[src/rtl/ring_counter.sv]
// One-hot ring counter used as a phase/slot sequencer. It provides the one-hot
// state, its binary index and a once-per-revolution wrap pulse.
module ring_counter #(
   parameter int               WIDTH = 8,
   parameter logic [WIDTH-1:0] SEED  = {{(WIDTH-1){1'b0}}, 1'b1},
   parameter int               IDX_W = (WIDTH > 1) ? $clog2(WIDTH) : 1
) (
   input  logic             clk,
   input  logic             rst_n,
   input  logic             init,
   input  logic             en,
   input  logic             dir,
   input  logic             load,
   input  logic [WIDTH-1:0] load_val,
   output logic [WIDTH-1:0] counter,
   output logic [IDX_W-1:0] index,
   output logic             wrap,
   output logic             err
);

   localparam logic [WIDTH-1:0] ONE_W = {{(WIDTH-1){1'b0}}, 1'b1};

   // A value is one-hot when it is non-zero and clearing its lowest set bit leaves zero.
   function automatic logic is_onehot(input logic [WIDTH-1:0] v);
      logic [WIDTH-1:0] low_cleared;
      low_cleared = v & (v - ONE_W);
      return (v != {WIDTH{1'b0}}) && (low_cleared == {WIDTH{1'b0}});
   endfunction

   // Encodes the position of the highest set bit; only meaningful for one-hot input.
   function automatic logic [IDX_W-1:0] encode(input logic [WIDTH-1:0] v);
      logic [IDX_W-1:0] idx;
      idx = {IDX_W{1'b0}};
      for (int i = 0; i < WIDTH; i++) begin
         if (v[i]) begin
            idx = IDX_W'(i);
         end else begin
            idx = idx;
         end
      end
      return idx;
   endfunction

   logic [WIDTH-1:0] counter_r;
   logic             wrap_r;
   logic             err_r;

   logic [WIDTH-1:0] next_counter_s;
   logic             next_wrap_s;
   logic             next_err_s;
   logic             state_ok_s;
   logic             load_ok_s;
   logic [WIDTH-1:0] rot_left_s;
   logic [WIDTH-1:0] rot_right_s;

   assign state_ok_s  = is_onehot(counter_r);
   assign load_ok_s   = is_onehot(load_val);
   assign rot_left_s  = {counter_r[WIDTH-2:0], counter_r[WIDTH-1]};
   assign rot_right_s = {counter_r[0], counter_r[WIDTH-1:1]};

   // Next-state selection: init > load > self-correction > step > hold.
   always_comb begin
      next_counter_s = counter_r;
      next_wrap_s    = 1'b0;
      next_err_s     = 1'b0;
      if (init) begin
         next_counter_s = SEED;
      end else if (load) begin
         if (load_ok_s) begin
            next_counter_s = load_val;
         end else begin
            next_counter_s = SEED;
            next_err_s     = 1'b1;
         end
      end else if (!state_ok_s) begin
         // A corrupted ring never steps; it is restored even while en is low.
         next_counter_s = SEED;
         next_err_s     = 1'b1;
      end else if (en) begin
         case (dir)
            1'b0: begin
               next_counter_s = rot_left_s;
               next_wrap_s    = counter_r[WIDTH-1];
            end
            1'b1: begin
               next_counter_s = rot_right_s;
               next_wrap_s    = counter_r[0];
            end
            default: begin
               next_counter_s = SEED;
               next_err_s     = 1'b1;
            end
         endcase
      end else begin
         next_counter_s = counter_r;
      end
   end

   // State and status registers; reset restores the seed asynchronously.
   always_ff @(posedge clk or negedge rst_n) begin
      if (!rst_n) begin
         counter_r <= SEED;
         wrap_r    <= 1'b0;
         err_r     <= 1'b0;
      end else begin
         counter_r <= next_counter_s;
         wrap_r    <= next_wrap_s;
         err_r     <= next_err_s;
      end
   end

   assign counter = counter_r;
   assign index   = encode(counter_r);
   assign wrap    = wrap_r;
   assign err     = err_r;

endmodule

[config.mk]
export PLATFORM = asap7
export DESIGN_NAME = ring_counter
export DESIGN_NICKNAME = d
export VERILOG_FILES = /design/src/rtl/ring_counter.sv
export SDC_FILE = /design/constraint.sdc
export NUM_CORES = 1
export LEC_CHECK = 0
export ABC_AREA = 1
export BUFFER_PORTS_ARGS = -buffer_cell BUFx2_ASAP7_75t_R
export CORE_UTILIZATION = 35
export CORNER = TC
export CTS_CLUSTER_DIAMETER = 30
export CTS_CLUSTER_SIZE = 12
export DETAILED_ROUTE_END_ITERATION = 10
export SLEW_MARGIN = 20
export SYNTH_ARGS = -nofsm -noshare
export SYNTH_HDL_FRONTEND = slang
export SYNTH_SLANG_ARGS = --single-unit
[constraint.sdc]
# times in ps, capacitances in fF
create_clock -name clk -period 310 [get_ports clk]
set_input_delay 62 -clock clk [delete_from_list [all_inputs] [get_ports clk]]
set_output_delay 62 -clock clk [all_outputs]
set_load 5 [all_outputs]
# Word-level counts from Yosys, hierarchy flattened
# Index checks and enable logic that the tools add are counted.
# word_totals
mem_bits_rw,0
latch_bits,0
word_cells,37
ff_bits,10
mem_bits_ro,0
memories,0
output_inout_bits,13
# op_classes
eq_ne,1
addsub,2
n_shift,0
div_mod_pow,0
bitwise_logic,3
mul,0
n_mux,22
order_cmp,0
n_reduce_logical,6
# op_table
cell,count
8-bit 2-to-1 mux,5
3-bit 2-to-1 mux,6
8-bit bitwise AND,2
8-bit zero test,2
8-bit one-hot mux with 2 select lines,1
8-bit nonzero test,2
8-bit by 1-bit subtractor with 8-bit output (second input constant),2
1-bit 2-to-1 mux,9
4-bit != test (second input constant),1
1-bit logical AND,2
1-bit one-hot mux with 2 select lines,1
1-bit NOT,1

# Depth between registers and ports, before layout
# Gate-level depths: netlist (run 1).
# logic_depth
word_depth,7
depth_mapped,10
depth_no_buf,10

# Worst setup path before layout (run 1)
# No wires, ideal clock.
# synth_path
path_kind,register to register
from,"register counter_r[0], in the netlist counter[0]"
to,"register counter_r[1], in the netlist counter[1]"
path_slack_ps,23.0
t_required_ps,282.7
t_arrival_ps,259.7
path_stages_with_launch,10
cell_sequence,DFFASRHQNx1 -> NAND2x2 -> INVx2 -> NAND2x2 -> NOR2x1 -> AOI21x1 -> NOR2x1 -> NAND2x1 -> OAI21x1 -> OAI21x1
# synth_between
elab_chain_cells,7
word_cells_on_any_way,11
classes_between,add/sub: 1; eq/ne: 1; mux: 5; bitwise: 1; reduce/logical: 3
# synth_rtl
item,line_no,source
"start, declared",44,logic [WIDTH-1:0] counter_r;
"start signal, assigned",106,counter_r <= next_counter_s;
8-bit by 1-bit subtractor with 8-bit output,26,low_cleared = v & (v - ONE_W);
8-bit bitwise AND,26,
8-bit zero test,27,return (v != {WIDTH{1'b0}}) && (low_cleared == {WIDTH{1'b0}});
1-bit logical AND,27,
8-bit 2-to-1 mux,75,end else if (!state_ok_s) begin
8-bit 2-to-1 mux,68,end else if (load) begin
8-bit 2-to-1 mux,66,if (init) begin
# Parallel ways exist; a longest one is shown, timed or not. The select of a mux whose other input is x is not followed.
# A chain may end at the register's enable or synchronous reset.

# Worst setup path after layout (run 1)
# layout_path
from,"register counter_r[2], in the netlist counter[2]"
to,output index[0]
# layout_between
elab_chain_cells,6
# layout_rtl
item,line_no,source
3-bit 2-to-1 mux (6 in a row),35,if (v[i]) begin
"end, declared",16,"output logic [IDX_W-1:0] index,"
# Every way passes these cells.

==> results.md, run 1 <==
- The filler cells instantiated in the layout total 232.
- For this run, the slowest stage of the critical path takes 72 ps.
- In this run, placement finished with an instance count of 215.
- The residual antenna-violating net count after detailed routing is 0.
- The antenna diode instance count is 0.
- The slowest stage of the critical path is the DFFASRHQNx1 cell.
- The basic-gate share of the synthesized area counting and, or, nand and nor cells is 0.344.
- After synthesis, the largest family of logic cells by area is simple AND/OR/NAND/NOR gates.
- The floorplan step set the die height to 8.79 um.
- The tightest min-delay check is of the input pin to async pin type.
- The floorplan has 24 rows.
- Setup violations remaining at the end of the flow were counted as 0.
- For this run the aggregate overflow at the end of global routing stands at 0.
- In the routed layout, each cell is associated on average with a via count of 5.57.
- Of the total power, the share spent switching nets is 0.477.
- Once layout is complete, the cells apart from fillers number 221.
- The total of hold buffers inserted after clock tree synthesis is 0.
- The flow ran to the end, and the final reports show no timing, DRC or antenna violations.
- For the pin with the worst max-slew slack, the measured transition is 76.3 ps.
- TritonCTS built the clock tree.
- Among all flip-flop cells after synthesis, the most frequent one is DFFASRHQNx1.
- The total of buffers placed on input and output ports is 26.
- The clock group share of total power is 0.217.
- In this run the static leakage power is 0.0163 uW.
- The placeable core area is 43.7 um2.
- The area growth from synthesis to final layout is 26.2%.
- The power density over the cells is 5080 nW/um2.
- The post-synth design cell area is 16.1 um2.
- For the final database, setup skew stands at 2.22 ps.
- The cell internal power dissipation is 54.1 uW.
- Once layout is done, the placed cells without fillers occupy 20.4 um2.
- The first global-routing pass estimated 564 um of wire.
- Setup slack on the critical path of the routed design comes to 12.0 ps.
- The share of total power dissipated in combinational logic is 0.523.
- The share of the synthesized area in the top cell type is 0.235.
- After the first detailed-routing iteration, the DRC count stood at 16.
- Among all cell types in the netlist, the one instantiated most often is NOR2x1.
- The clock sink count is 10.
- The critical path contains buffers and inverters numbering 2 combined.
- Counting flops with an async set or reset pin after synthesis yields a share of 1.00.
- Clock tree synthesis selected as its root buffer the cell BUFx2.
- Grouping stages by cell kind, the critical path spends the most delay in flip-flops.
- The placed wire-length estimate is 288 um.
- The data required time of the critical path is 248 ps.
- The area fraction in compound gates after synthesis is 0.305.
- For the worst-skew pair, the clock arrives at the later sink with an insertion delay of 39 ps.
- The post-synthesis area per instance is 0.124 um2.
- IR analysis of the VDD net gives a maximum drop of 0.000874 V.
- The weighted congestion reported at the end of routability-driven placement is 0.532.
- The number of hold violations in the final report is 0.
- After synthesis, the netlist uses 23 different library cells.
- The switching power summed over all nets is 49.4 uW.
- The number of global-route vias before repair is 1212.
- The post-route fraction of the period consumed by the critical path is 0.961.
- STA classifies the critical path endpoint as a primary output.
- For this design the top-level I/O count stands at 27.
- For this configuration, the core starts out at a cell density of 0.369.
- The synthesized design contains 10 register bits.
- After technology mapping, the gate count stands at 130.
- The die is 8.79 um wide.
- For the finished layout, the period the worst path requires is 298 ps.
- The average detailed-routed wire length per instance is 1.53 um.
- Of the total synthesized cell area, the portion taken by full adders, half adders and majority gates is 0.
- After detailed routing, the number of remaining DRC violations is 0.
- The total wire length after detailed routing is 338 um.
- Of the synthesized area, sequential elements account for 0.235.
- The number of max-cap violations is 0.
- After detailed placement, the total cell area comes to 19.8 um2.
- Of all nets on the critical path, the largest fanout is 4.
- Of the total synthesized cell area, the portion taken by XOR and XNOR cells is 0.
- Walking the worst path, the cells encountered are BUFx3, AO21x1, AO21x1, AO21x1, BUFx2.
- Of the total power, registers draw 0.260.
- The number of nets in the layout is 189.
- The deepest level of the CTS H-tree is 1.
- The synthesis warning total is 1.
- For this run, the total global-route usage over all layers was measured as 0.0584.
- Counting instances in the post-synthesis netlist gives the leading cell types as NOR2x1 (18), INVx1 (17), OAI21x1 (16), AO21x1 (12), NAND2x1 (11).
- The classification of the worst setup path is flop to primary output.
- The die covers 77.3 um2.
- DFFASRHQNx1 takes more of the synthesized area than any other cell.
- The clock slew at the register clock pins of the worst setup and hold paths is 19 ps.
- The maximum number of buffers from clock root to sink is 2.
- The worst relative slew slack is 0.762.
- For this run, the top clock speed supported by timing is 3.36 GHz.
- The cell seen most often among critical-path stages is AO21x1.
- The max-slew violation count was 0.
- Entering global routing, the biggest net connects 18 pins.
- The routed layout has 1232 vias.
- In this run, CTS created clock tree buffers numbering 3.
- The pre-CTS setup slack is 20.2 ps.
- Data on the critical path arrives at its endpoint at 236 ps.
- By area the synthesized netlist is led by DFFASRHQNx1 (23%), OAI21x1 (12%), NOR2x1 (9.8%).
- STA classifies the critical path startpoint as a flop.
- The number of search-and-repair iterations in the first detailed-routing pass is 2.
- Adding up every negative setup slack in the final design gives 0 ps.
- The fraction of layout instances using a drive strength above 1 is 0.318.
- Setup repair after global routing left no endpoint under its margin.
sequential cells by signal, indices dropped and copies added, names as in the netlist:
| register | count |
|---|---|
| wrap | 1 |
| err | 1 |
| counter | 8 |
power groups by stage:
stage / Clock, uW / Combinational [uW] / Sequential, uW
2_1_floorplan: 0 / 40.0 / 28.5
3_3_place_gp: 0 / 52.5 / 27.8
3_5_place_dp: 0 / 52.7 / 27.8
4_1_cts: 23.3 / 53.4 / 27.0
5_1_grt: 24.4 / 56.6 / 27.1
6_report: 22.4 / 54.1 / 27.0
cell type report:
cell class              count  area (um2)  share of cell area
multi-input cells          91        10.5               0.515
flip-flops and latches     10        3.79               0.186
repair buffers             37        2.97               0.146
well taps                  48        1.40              0.0687
inverters                  22        1.06              0.0523
tie cells                  10       0.437              0.0215
clock buffers               3       0.219              0.0107
placed cells by master (no fill, tap or decap), drive strengths merged:
cell and n:
NOR3 3, NAND3 7, BUF 40, DFFASRHQN 10, AND4 1, TIEHI 10, OAI21 16, AND3 2
INV 22, NOR2 19, AOI22 7, AO21 12, NAND2 15, AND2 1, AOI21 7, AOI211 1
worst paths after layout:
| check | end | startpoint | depth (start not counted) | slack (ps) |
|---|---|---|---|---|
| max | index[0] | counter[2]$_DFFE_PN0P_ | 5 | 12 |
| min | counter[6]$_DFFE_PN0P_ | rst_n | 1 | 19 |
| max reg2reg | counter[2]$_DFFE_PN0P_ | counter[1]$_DFFE_PN0P_ | 10 | 15 |
| min reg2reg | counter[5]$_DFFE_PN0P_ | counter[5]$_DFFE_PN0P_ | 3 | 101 |
| max in group asynchronous | counter[0]$_DFFE_PN1P_ | rst_n | 1 | 256 |
| min in group clk | err$_DFF_PN0_ | init | 2 | 44 |
routing by layer:
metal,track usage,vias to the layer above,wire length (um)
M2,0.124,659,129
M5,0.0224,0,11
M3,0.116,59,169
M4,0.0214,13,27
M6,0,0,0
M1,-,501,-
M7,0,-,0
per-stage QoR:
step	total power, uW	hold slack, ps	utilization
5_1_grt	108	18.2	0.466
3_3_place_gp	80.2	66.3	0.453
3_5_place_dp	80.5	66.9	0.453
6_report	104	19.0	0.466
4_1_cts	104	19.0	0.462
2_1_floorplan	68.5	35.3	-
cell families (layout without fill, tap and decap cells):
| group | after synthesis | in the layout |
|---|---|---|
| AND/OR/NAND/NOR | 48 | 48 |
| AO/OA/AOI/OAI | 43 | 43 |
| other | 1 | 10 |
| buffers and inverters | 28 | 62 |
| flip-flops | 10 | 10 |
timing repair:
action / in CTS / in global routing
resized for setup: 0 / 2
cloned: 0 / 0
endpoints found under the setup margin: 1 / 5
pin swaps: 0 / 1
setup buffers: 2 / 1
worst register-to-register path: stages, from the launching register on:
cell,delay (ps)
DFFASRHQNx1,63
BUFx3,26
NAND2x2,15
INVx2,14
NAND2x2,18
NOR2x1,17
AOI21x1,25
NOR3x2,41
BUFx6f,36
NAND3x1,19
OAI21x1,17
(Power assumes the default switching activity.)
==> inputs of run 2 (changes only) <==
- CORE_ASPECT_RATIO: unset -> 1.25
- clock period: 310 -> 363 ps (I/O delays scaled with it)
==> run 2 against run 1 <==
  * Flip-flop and latch count stayed put
  * Global-route usage down 0.19 points
  * Register-to-register slack improved by 30 ps
  * Clock skew up 0.21 ps
  * First-iteration DRC count rose by 44%
  * Clock-buffer cell count unchanged
  * Combinational power fell by 24%
  * Sequential power is 10% lower
==> results.md, run 2 (same netlist as run 1, synthesis figures left out) <==
- The run finished with clean final reports.
- The residual antenna-violating net count after detailed routing is 0 (unchanged).
- The final worst hold slack is 30.0 ps (+11.1 ps).
- The number of nets in the layout is 178 (-5.8%).
- The number of hold violations in the final report is 0 (unchanged).
- The number of filler instances in the final layout came to 240 (+3.4%).
- The fraction of layout instances using a drive strength above 1 is 0.259 (-0.0587).
- The maximum vdd ir drop is 0.000620 V (-29%).
- The total leakage power is 0.0141 uW (-14%).
- The total power after layout is 84.2 uW (-19%).
- The total congestion overflow after global routing is 0 (unchanged).
- The number of search-and-repair iterations in the first detailed-routing pass was 3 (+1).
- The initial core utilization is 0.369 (+0.000372).
- The setup TNS after final layout is 0 ps (unchanged).
- The post-layout instance area is 19.4 um2 (-4.6%).
- The final critical delay including setup and external delays is 331 ps.
- The worst-path maximum fanout came to 4 (unchanged).
- The worst relative slew slack came to 0.662 (-0.0996).
- The maximum number of buffers from clock root to sink came to 2 (unchanged).
- The floorplan die height is 9.59 um (+9.1%).
- The antenna diode instance count came to 0 (unchanged).
- The buffer count from post-CTS setup fixing came to 0 (-2).
- The largest net degree at the start of global routing is 19 (+1).
- Leaving out fill and tap cells, the most frequent cells in the layout are BUFx2 (29), NOR2x1 (18), INVx1 (17).
- The max-slew violation count was 0 (unchanged).
- The deepest level of the CTS H-tree came to 1 (unchanged).
- The die outline area is 77.4 um2 (+0.21%).
- The worst setup path is captured at a primary output.
- The number of global-route vias before repair is 1160 (-4.3%).
- The cell at the root of the clock tree is BUFx2.
- The number of max-cap violations is 0 (unchanged).
- The placement-stage cell area is 19.2 um2 (-2.9%).
- The aggregate global-route resource usage came to 0.0565 (-0.00193).
- The total of hold buffers inserted after clock tree synthesis is 0 (unchanged).
- The via count is 1180 (-4.2%).
- The clock sink count was 10 (unchanged).
- The data required time of the critical path is 290 ps (+42 ps).
- The placed wire-length estimate came to 288 um (about the same).
- The placeable core area is 43.7 um2 (about the same).
- The clock insertion delay at the later pin of the skew report is 39 ps (about the same).
- The number of rows created at floorplan is 27 (+13%).
- The power density over the cells is 4330 nW/um2 (-15%).
- The total clock buffers created by CTS is 3 (unchanged).
- The area growth from synthesis to layout is 20.4%.
- The classification of the worst setup path is flop to primary output.
- The data arrival time of the worst path came to 258 ps (+22 ps).
- The min-delay analysis places its worst path in the category input pin to async pin.
- The post-route clock skew is 2.43 ps (+0.210 ps).
- Setup repair after global routing left no endpoint under its margin.
- The library cell used most frequently in the layout, excluding fill and tap cells, is BUFx2.
- The count of instances resized after the clock tree is built is 0 (unchanged).
- The I/O pin count is 27 (unchanged).
- The final setup violation count is 0 (unchanged).
- The total of buffers placed on input and output ports came to 26 (unchanged).
- The number of vias per cell after detailed routing is 5.46 (-2.0%).
- Of the available clock period, the critical path in the final layout requires 0.912.
- The global-route wire length before repair was 540 um (-4.3%).
- The horizontal extent of the die came to 8.07 um (-8.2%).
- The worst setup path is launched from a flop.
- The worst-margin pin slew is 108 ps (+31.9 ps).
- The total wire length after detailed routing is 331 um (-2.1%).
- The average detailed-routed wire length per instance is 1.53 um (+0.20%).
- The TritonCTS clock tree is built.
- The weighted congestion reported at the end of routability-driven placement is 0.502 (-5.7%).
- The peak clock frequency supported by timing is 3.02 GHz.
- The initial detailed-routing violation count is 23 (+7).
- The number of flip-flops in the largest register is 8 (unchanged).
- The total DRC errors in the routed layout is 0 (unchanged).
- The clock slew at the register clock pins of the worst setup and hold paths was 18 ps (about the same).
-- run 2: cell count changes in the layout (fill, tap and decap cells not counted) --
cell    previous run  this run
INVx2              7         5
BUFx6f             2         0
INVx1             15        17
BUFx3              9         0
-- run 2: routing by layer --
metal	routed length [um]	GRT usage
M2	120	0.108
M3	175	0.126
M4	21	0.0153
M5	14	0.0236
M6	0	0
M7	0	0
-- run 2: cell type report --
class	count	area, um2	share of cell area
Tap cell	54	1.57	0.0810
Sequential cell	10	3.79	0.195
Timing Repair Buffer	26	1.90	0.0975
Inverter	22	1.04	0.0533
Clock buffer	3	0.219	0.0113
Tie cell	10	0.437	0.0225
Multi-Input combinational cell	91	10.5	0.539
-- run 2: path summary, 6_finish.rpt --
path                                        startpoint                     end  slack, ps  depth (start not counted)
max in group asynchronous                        rst_n  counter[0]$_DFFE_PN1P_        298                          1
worst max register to register  counter[0]$_DFFE_PN1P_  counter[0]$_DFFE_PN1P_         45                          9
min in group clk                                  init           err$_DFF_PN0_         54                          2
worst min-delay path                             rst_n  counter[1]$_DFFE_PN0P_         30                          1
worst max-delay path            counter[1]$_DFFE_PN0P_                index[0]         32                          5
worst min register to register  counter[5]$_DFFE_PN0P_  counter[5]$_DFFE_PN0P_         99                          3
-- run 2: where the power goes --
| part | switching [uW] | leakage (uW) | internal (uW) |
|---|---|---|---|
| clock network | 10.3 | 0.000205 | 8.50 |
| logic | 28.6 | 0.0124 | 12.5 |
| registers | 2.17 | 0.00151 | 22.1 |
-- run 2: metrics by stage --
| step | std cells | util | worst slack [ps] |
|---|---|---|---|
| after detailed placement | 213 | 0.440 | 46.3 |
| after global placement | 213 | 0.440 | 53.1 |
| after CTS | 216 | 0.445 | 32.4 |
| after global routing | 216 | 0.445 | 26.7 |
| final | 216 | 0.445 | 31.9 |
| after floorplan | 139 | - | 76.0 |
-- run 2: critical path: stages, from the launching register on --
cell         delay, ps
DFFASRHQNx1         80
INVx1               33
AO21x1              33
AO21x1              23
AO21x1              21
BUFx2               27
==> inputs of run 3 (changes only) <==
- ABC_AREA: 1 -> 0
- CORE_MARGIN: unset -> 2
- clock period: 363 -> 380 ps (I/O delays scaled with it)
==> run 3 against run 2 <==
  * Setup slack got worse by 4.8 ps
  * Non-clock buffer count rose by 3
  * Die area rose by 51%
  * Clock-buffer cell count did not move
  * Worst hold slack improved by 4.7 ps
  * Clock skew fell by 0.36 ps
  * Flip-flop and latch count did not move
  * Largest cell class unchanged
  * Critical path type is now flop to flop
==> results.md, run 3 <==
- The run finished with clean final reports.
- The initial detailed-routing violation count is 13 (-43%).
- The total of buffers placed on input and output ports came to 26 (unchanged).
- The final critical delay including setup and external delays is 353 ps.
- The M4 wirelength from detailed routing is 19 um (-9.5%).
- The share of the synthesized area in the top cell type came to 0.234 (-0.000846).
- The average detailed-routed wire length per instance is 1.72 um (+12%).
- On the critical path, the stage with the largest delay is an instance of DFFASRHQNx1.
- The worst-path maximum fanout is 10 (+6).
- The capturing point of the worst reg2reg path is counter[0]$_DFFE_PN1P_.
- The worst-margin pin slew is 114 ps (+6.16 ps).
- The synthesis warning total was 1 (unchanged).
- The post-synthesis area per instance came to 0.128 um2 (+2.7%).
- The commonest cells after synthesis are AO21x1 (22), INVx1 (21), DFFASRHQNx1 (10), OR3x1 (10), AND2x2 (8).
- The number of vias per cell after detailed routing is 6.00 (+9.7%).
- The M2 wire length is 135 um (+13%).
- The total of hold buffers inserted after clock tree synthesis is 0 (unchanged).
- The buffer count from post-CTS setup fixing is 0 (unchanged).
- Derived from the worst setup path, the maximum achievable clock frequency is 2.83 GHz.
- The cell with the most instances after synthesis is AO21x1.
- The clock insertion delay at the later pin of the skew report is 38 ps (about the same).
- The number of global-route vias before repair is 1202 (+3.6%).
- The total wire length after detailed routing is 364 um (+10%).
- The final setup violation count came to 0 (unchanged).
- The global-route wire length before repair came to 584 um (+8.1%).
- The maximum number of buffers from clock root to sink is 2 (unchanged).
- The floorplan die height came to 11.6 um (+21%).
- The number of rows created at floorplan is 27 (unchanged).
- The residual antenna-violating net count after detailed routing is 0 (unchanged).
- The placeable core area is 43.7 um2 (unchanged).
- The top cell types in the final layout, fill and taps aside, are BUFx2 (29), AO21x1 (22), INVx1 (21).
- The worst relative slew slack is 0.643 (-0.0192).
- The largest net degree at the start of global routing is 13 (-6).
- The aggregate global-route resource usage is 0.0381 (-0.0184).
- The area growth from synthesis to final layout is 19.5%.
- The antenna diode instance count is 0 (unchanged).
- The maximum vdd ir drop is 0.00120 V (+94%).
- The M3 wire length came to 190 um (+8.6%).
- The top cell type by total area after synthesis is DFFASRHQNx1.
- Dividing the final minimum period by the clock period gives 0.928.
- The data arrival time of the worst path is 375 ps (+116 ps).
- The via count was 1271 (+7.7%).
- The total leakage power is 0.0129 uW (-8.2%).
- The pre-CTS setup slack is 30.2 ps (-16.0 ps).
- TritonCTS built the clock tree.
- Walking the worst path, the cells encountered are AND4x2, AND5x1, AOI211x1, AOI211x1, AO221x2.
- The total clock buffers created by CTS is 3 (unchanged).
- The number of hold violations in the final report is 0 (unchanged).
- The critical path is of the flop to flop type.
- The delay of the slowest critical-path stage is 82 ps (+2 ps).
- The final worst setup slack is 27.2 ps (-4.76 ps).
- The clock slew at the register clock pins of the worst setup and hold paths came to 17 ps (-2 ps).
- The deepest level of the CTS H-tree is 1 (unchanged).
- The placement-stage cell area was 19.1 um2 (-0.38%).
- The count of instances resized after the clock tree is built is 0 (unchanged).
- STA classifies the critical path endpoint as a flop.
- The top flip-flop cell by instance count after synthesis is DFFASRHQNx1.
- The weighted congestion reported at the end of routability-driven placement is 0.488 (-2.7%).
- The depth of the worst register-to-register path is 5 (-4).
- The clock sink count is 10 (unchanged).
- The setup TNS after final layout was 0 ps (unchanged).
- The number of filler instances in the final layout came to 257 (+7.1%).
- The reg-to-reg setup timing slack was 27 ps (-18 ps).
- Yosys attributes the largest share of cell area to DFFASRHQNx1 (23%), AO21x1 (12%), AO211x2 (10%).
- The number of cells produced by synthesis is 127 (-2.3%).
- The number of synthesized register bits is 10 (unchanged).
- The post-layout instance area is 19.4 um2 (-0.38%).
- The cell at the root of the clock tree is BUFx2.
- The placed wire-length estimate is 312 um (+8.2%).
- The number of search-and-repair iterations in the first detailed-routing pass is 2 (-1).
- The max-slew violation count was 0 (unchanged).
- The total DRC errors in the routed layout is 0 (unchanged).
- The data required time of the critical path is 402 ps (+112 ps).
- The initial core utilization is 0.371 (+0.00133).
- The post-synth design cell area came to 16.2 um2 (+0.36%).
- The number of nets in the layout is 174 (-2.2%).
- Setup repair after global routing left no endpoint under its margin.
- The number of flip-flops in the largest register is 8 (unchanged).
- The number of distinct library cells after synthesis is 32 (+39%).
- Leaving out fill and tap cells, the most frequent cell in the layout is BUFx2.
- The number of max-cap violations is 0 (unchanged).
- The origin of the critical flop-to-flop path is counter[3]$_DFFE_PN0P_.
- The part of the Yosys area used for sequential elements is 0.234 (-0.000846).
- The power density over the cells was 9820 nW/um2 (+130%).
- The die outline area is 117 um2 (+51%).
- The I/O pin count is 27 (unchanged).
- The class of the tightest hold or removal check is input pin to async pin.
- By instance count, the cell type seen most on the critical path is AOI211x1.
- The horizontal extent of the die was 10.1 um (+25%).
- The worst setup path is launched from a flop.
- The total congestion overflow after global routing is 0 (unchanged).
- The fraction of layout instances using a drive strength above 1 is 0.386 (+0.127).
- The post-route clock skew is 2.07 ps (-0.360 ps).
- The fraction of registers with async set or reset after synthesis is 1.00 (unchanged).
run 3: metrics by stage:
| step | power [uW] | hold slack [ps] | cells | utilization |
|---|---|---|---|---|
| 2_1_floorplan | 151 | 49.3 | 136 | - |
| 3_3_place_gp | 174 | 76.1 | 209 | 0.438 |
| 3_5_place_dp | 174 | 76.4 | 209 | 0.438 |
| 4_1_cts | 191 | 34.8 | 212 | 0.443 |
| 5_1_grt | 198 | 34.2 | 212 | 0.443 |
| 6_report | 190 | 34.8 | 212 | 0.443 |
run 3: how the worst max path moves through the flow:
stage	start	to	slack, ps	depth (start not counted)
floorplan	counter[3]$_DFFE_PN0P_	counter[0]$_DFFE_PN1P_	53	5
global placement	counter[3]$_DFFE_PN0P_	counter[0]$_DFFE_PN1P_	37	5
detailed placement	counter[3]$_DFFE_PN0P_	counter[0]$_DFFE_PN1P_	30	5
CTS	counter[3]$_DFFE_PN0P_	counter[0]$_DFFE_PN1P_	31	5
global route	counter[3]$_DFFE_PN0P_	counter[0]$_DFFE_PN1P_	19	5
finish	counter[3]$_DFFE_PN0P_	counter[0]$_DFFE_PN1P_	27	5
run 3: area by class of cell:
cell class              instances  area (um2)  share of cell area
multi-input cells              83        10.1               0.524
tie cells                      10       0.437              0.0226
inverters                      23        1.04              0.0535
well taps                      54        1.57              0.0813
repair buffers                 29        2.16               0.111
clock buffers                   3       0.219              0.0113
flip-flops and latches         10        3.79               0.196
run 3: logic make-up after synthesis:
kind of cell | count (synthesis) | share of synthesized area
xor+xnor | 2 | 0.0207
flops | 10 | 0.234
compound gates | 45 | 0.384
other cells | 1 | 0.00270
fa+ha+maj | 2 | 0.0171
simple gates | 34 | 0.204
buf+inv | 33 | 0.137
run 3: critical path: cells and delay by family, from the launching register on:
| kind | cells | cell delay, ps |
|---|---|---|
| AOI/OAI and AO/OA | 3 | 152 |
| and+or+nand+nor | 2 | 99 |
| DFF | 1 | 82 |
run 3: where the power goes:
group / switching (uW) / leakage [uW] / total (uW) / internal (uW)
registers: 11.5 / 0.00155 / 43.3 / 31.7
clock network: 8.97 / 0.000205 / 17.1 / 8.11
logic: 74.3 / 0.0112 / 130 / 55.5
total: 94.8 / 0.0129 / 190 / 95.4
run 3: metal layers:
layer / vias to the layer above / global-route usage / part of all wire
M7: - / 0 / 0
M6: 0 / 0 / 0
M5: 0 / 0.0154 / 0.049
M4: 18 / 0.00594 / 0.052
M3: 70 / 0.0837 / 0.52
M2: 672 / 0.0777 / 0.37
M1: 511 / - / -
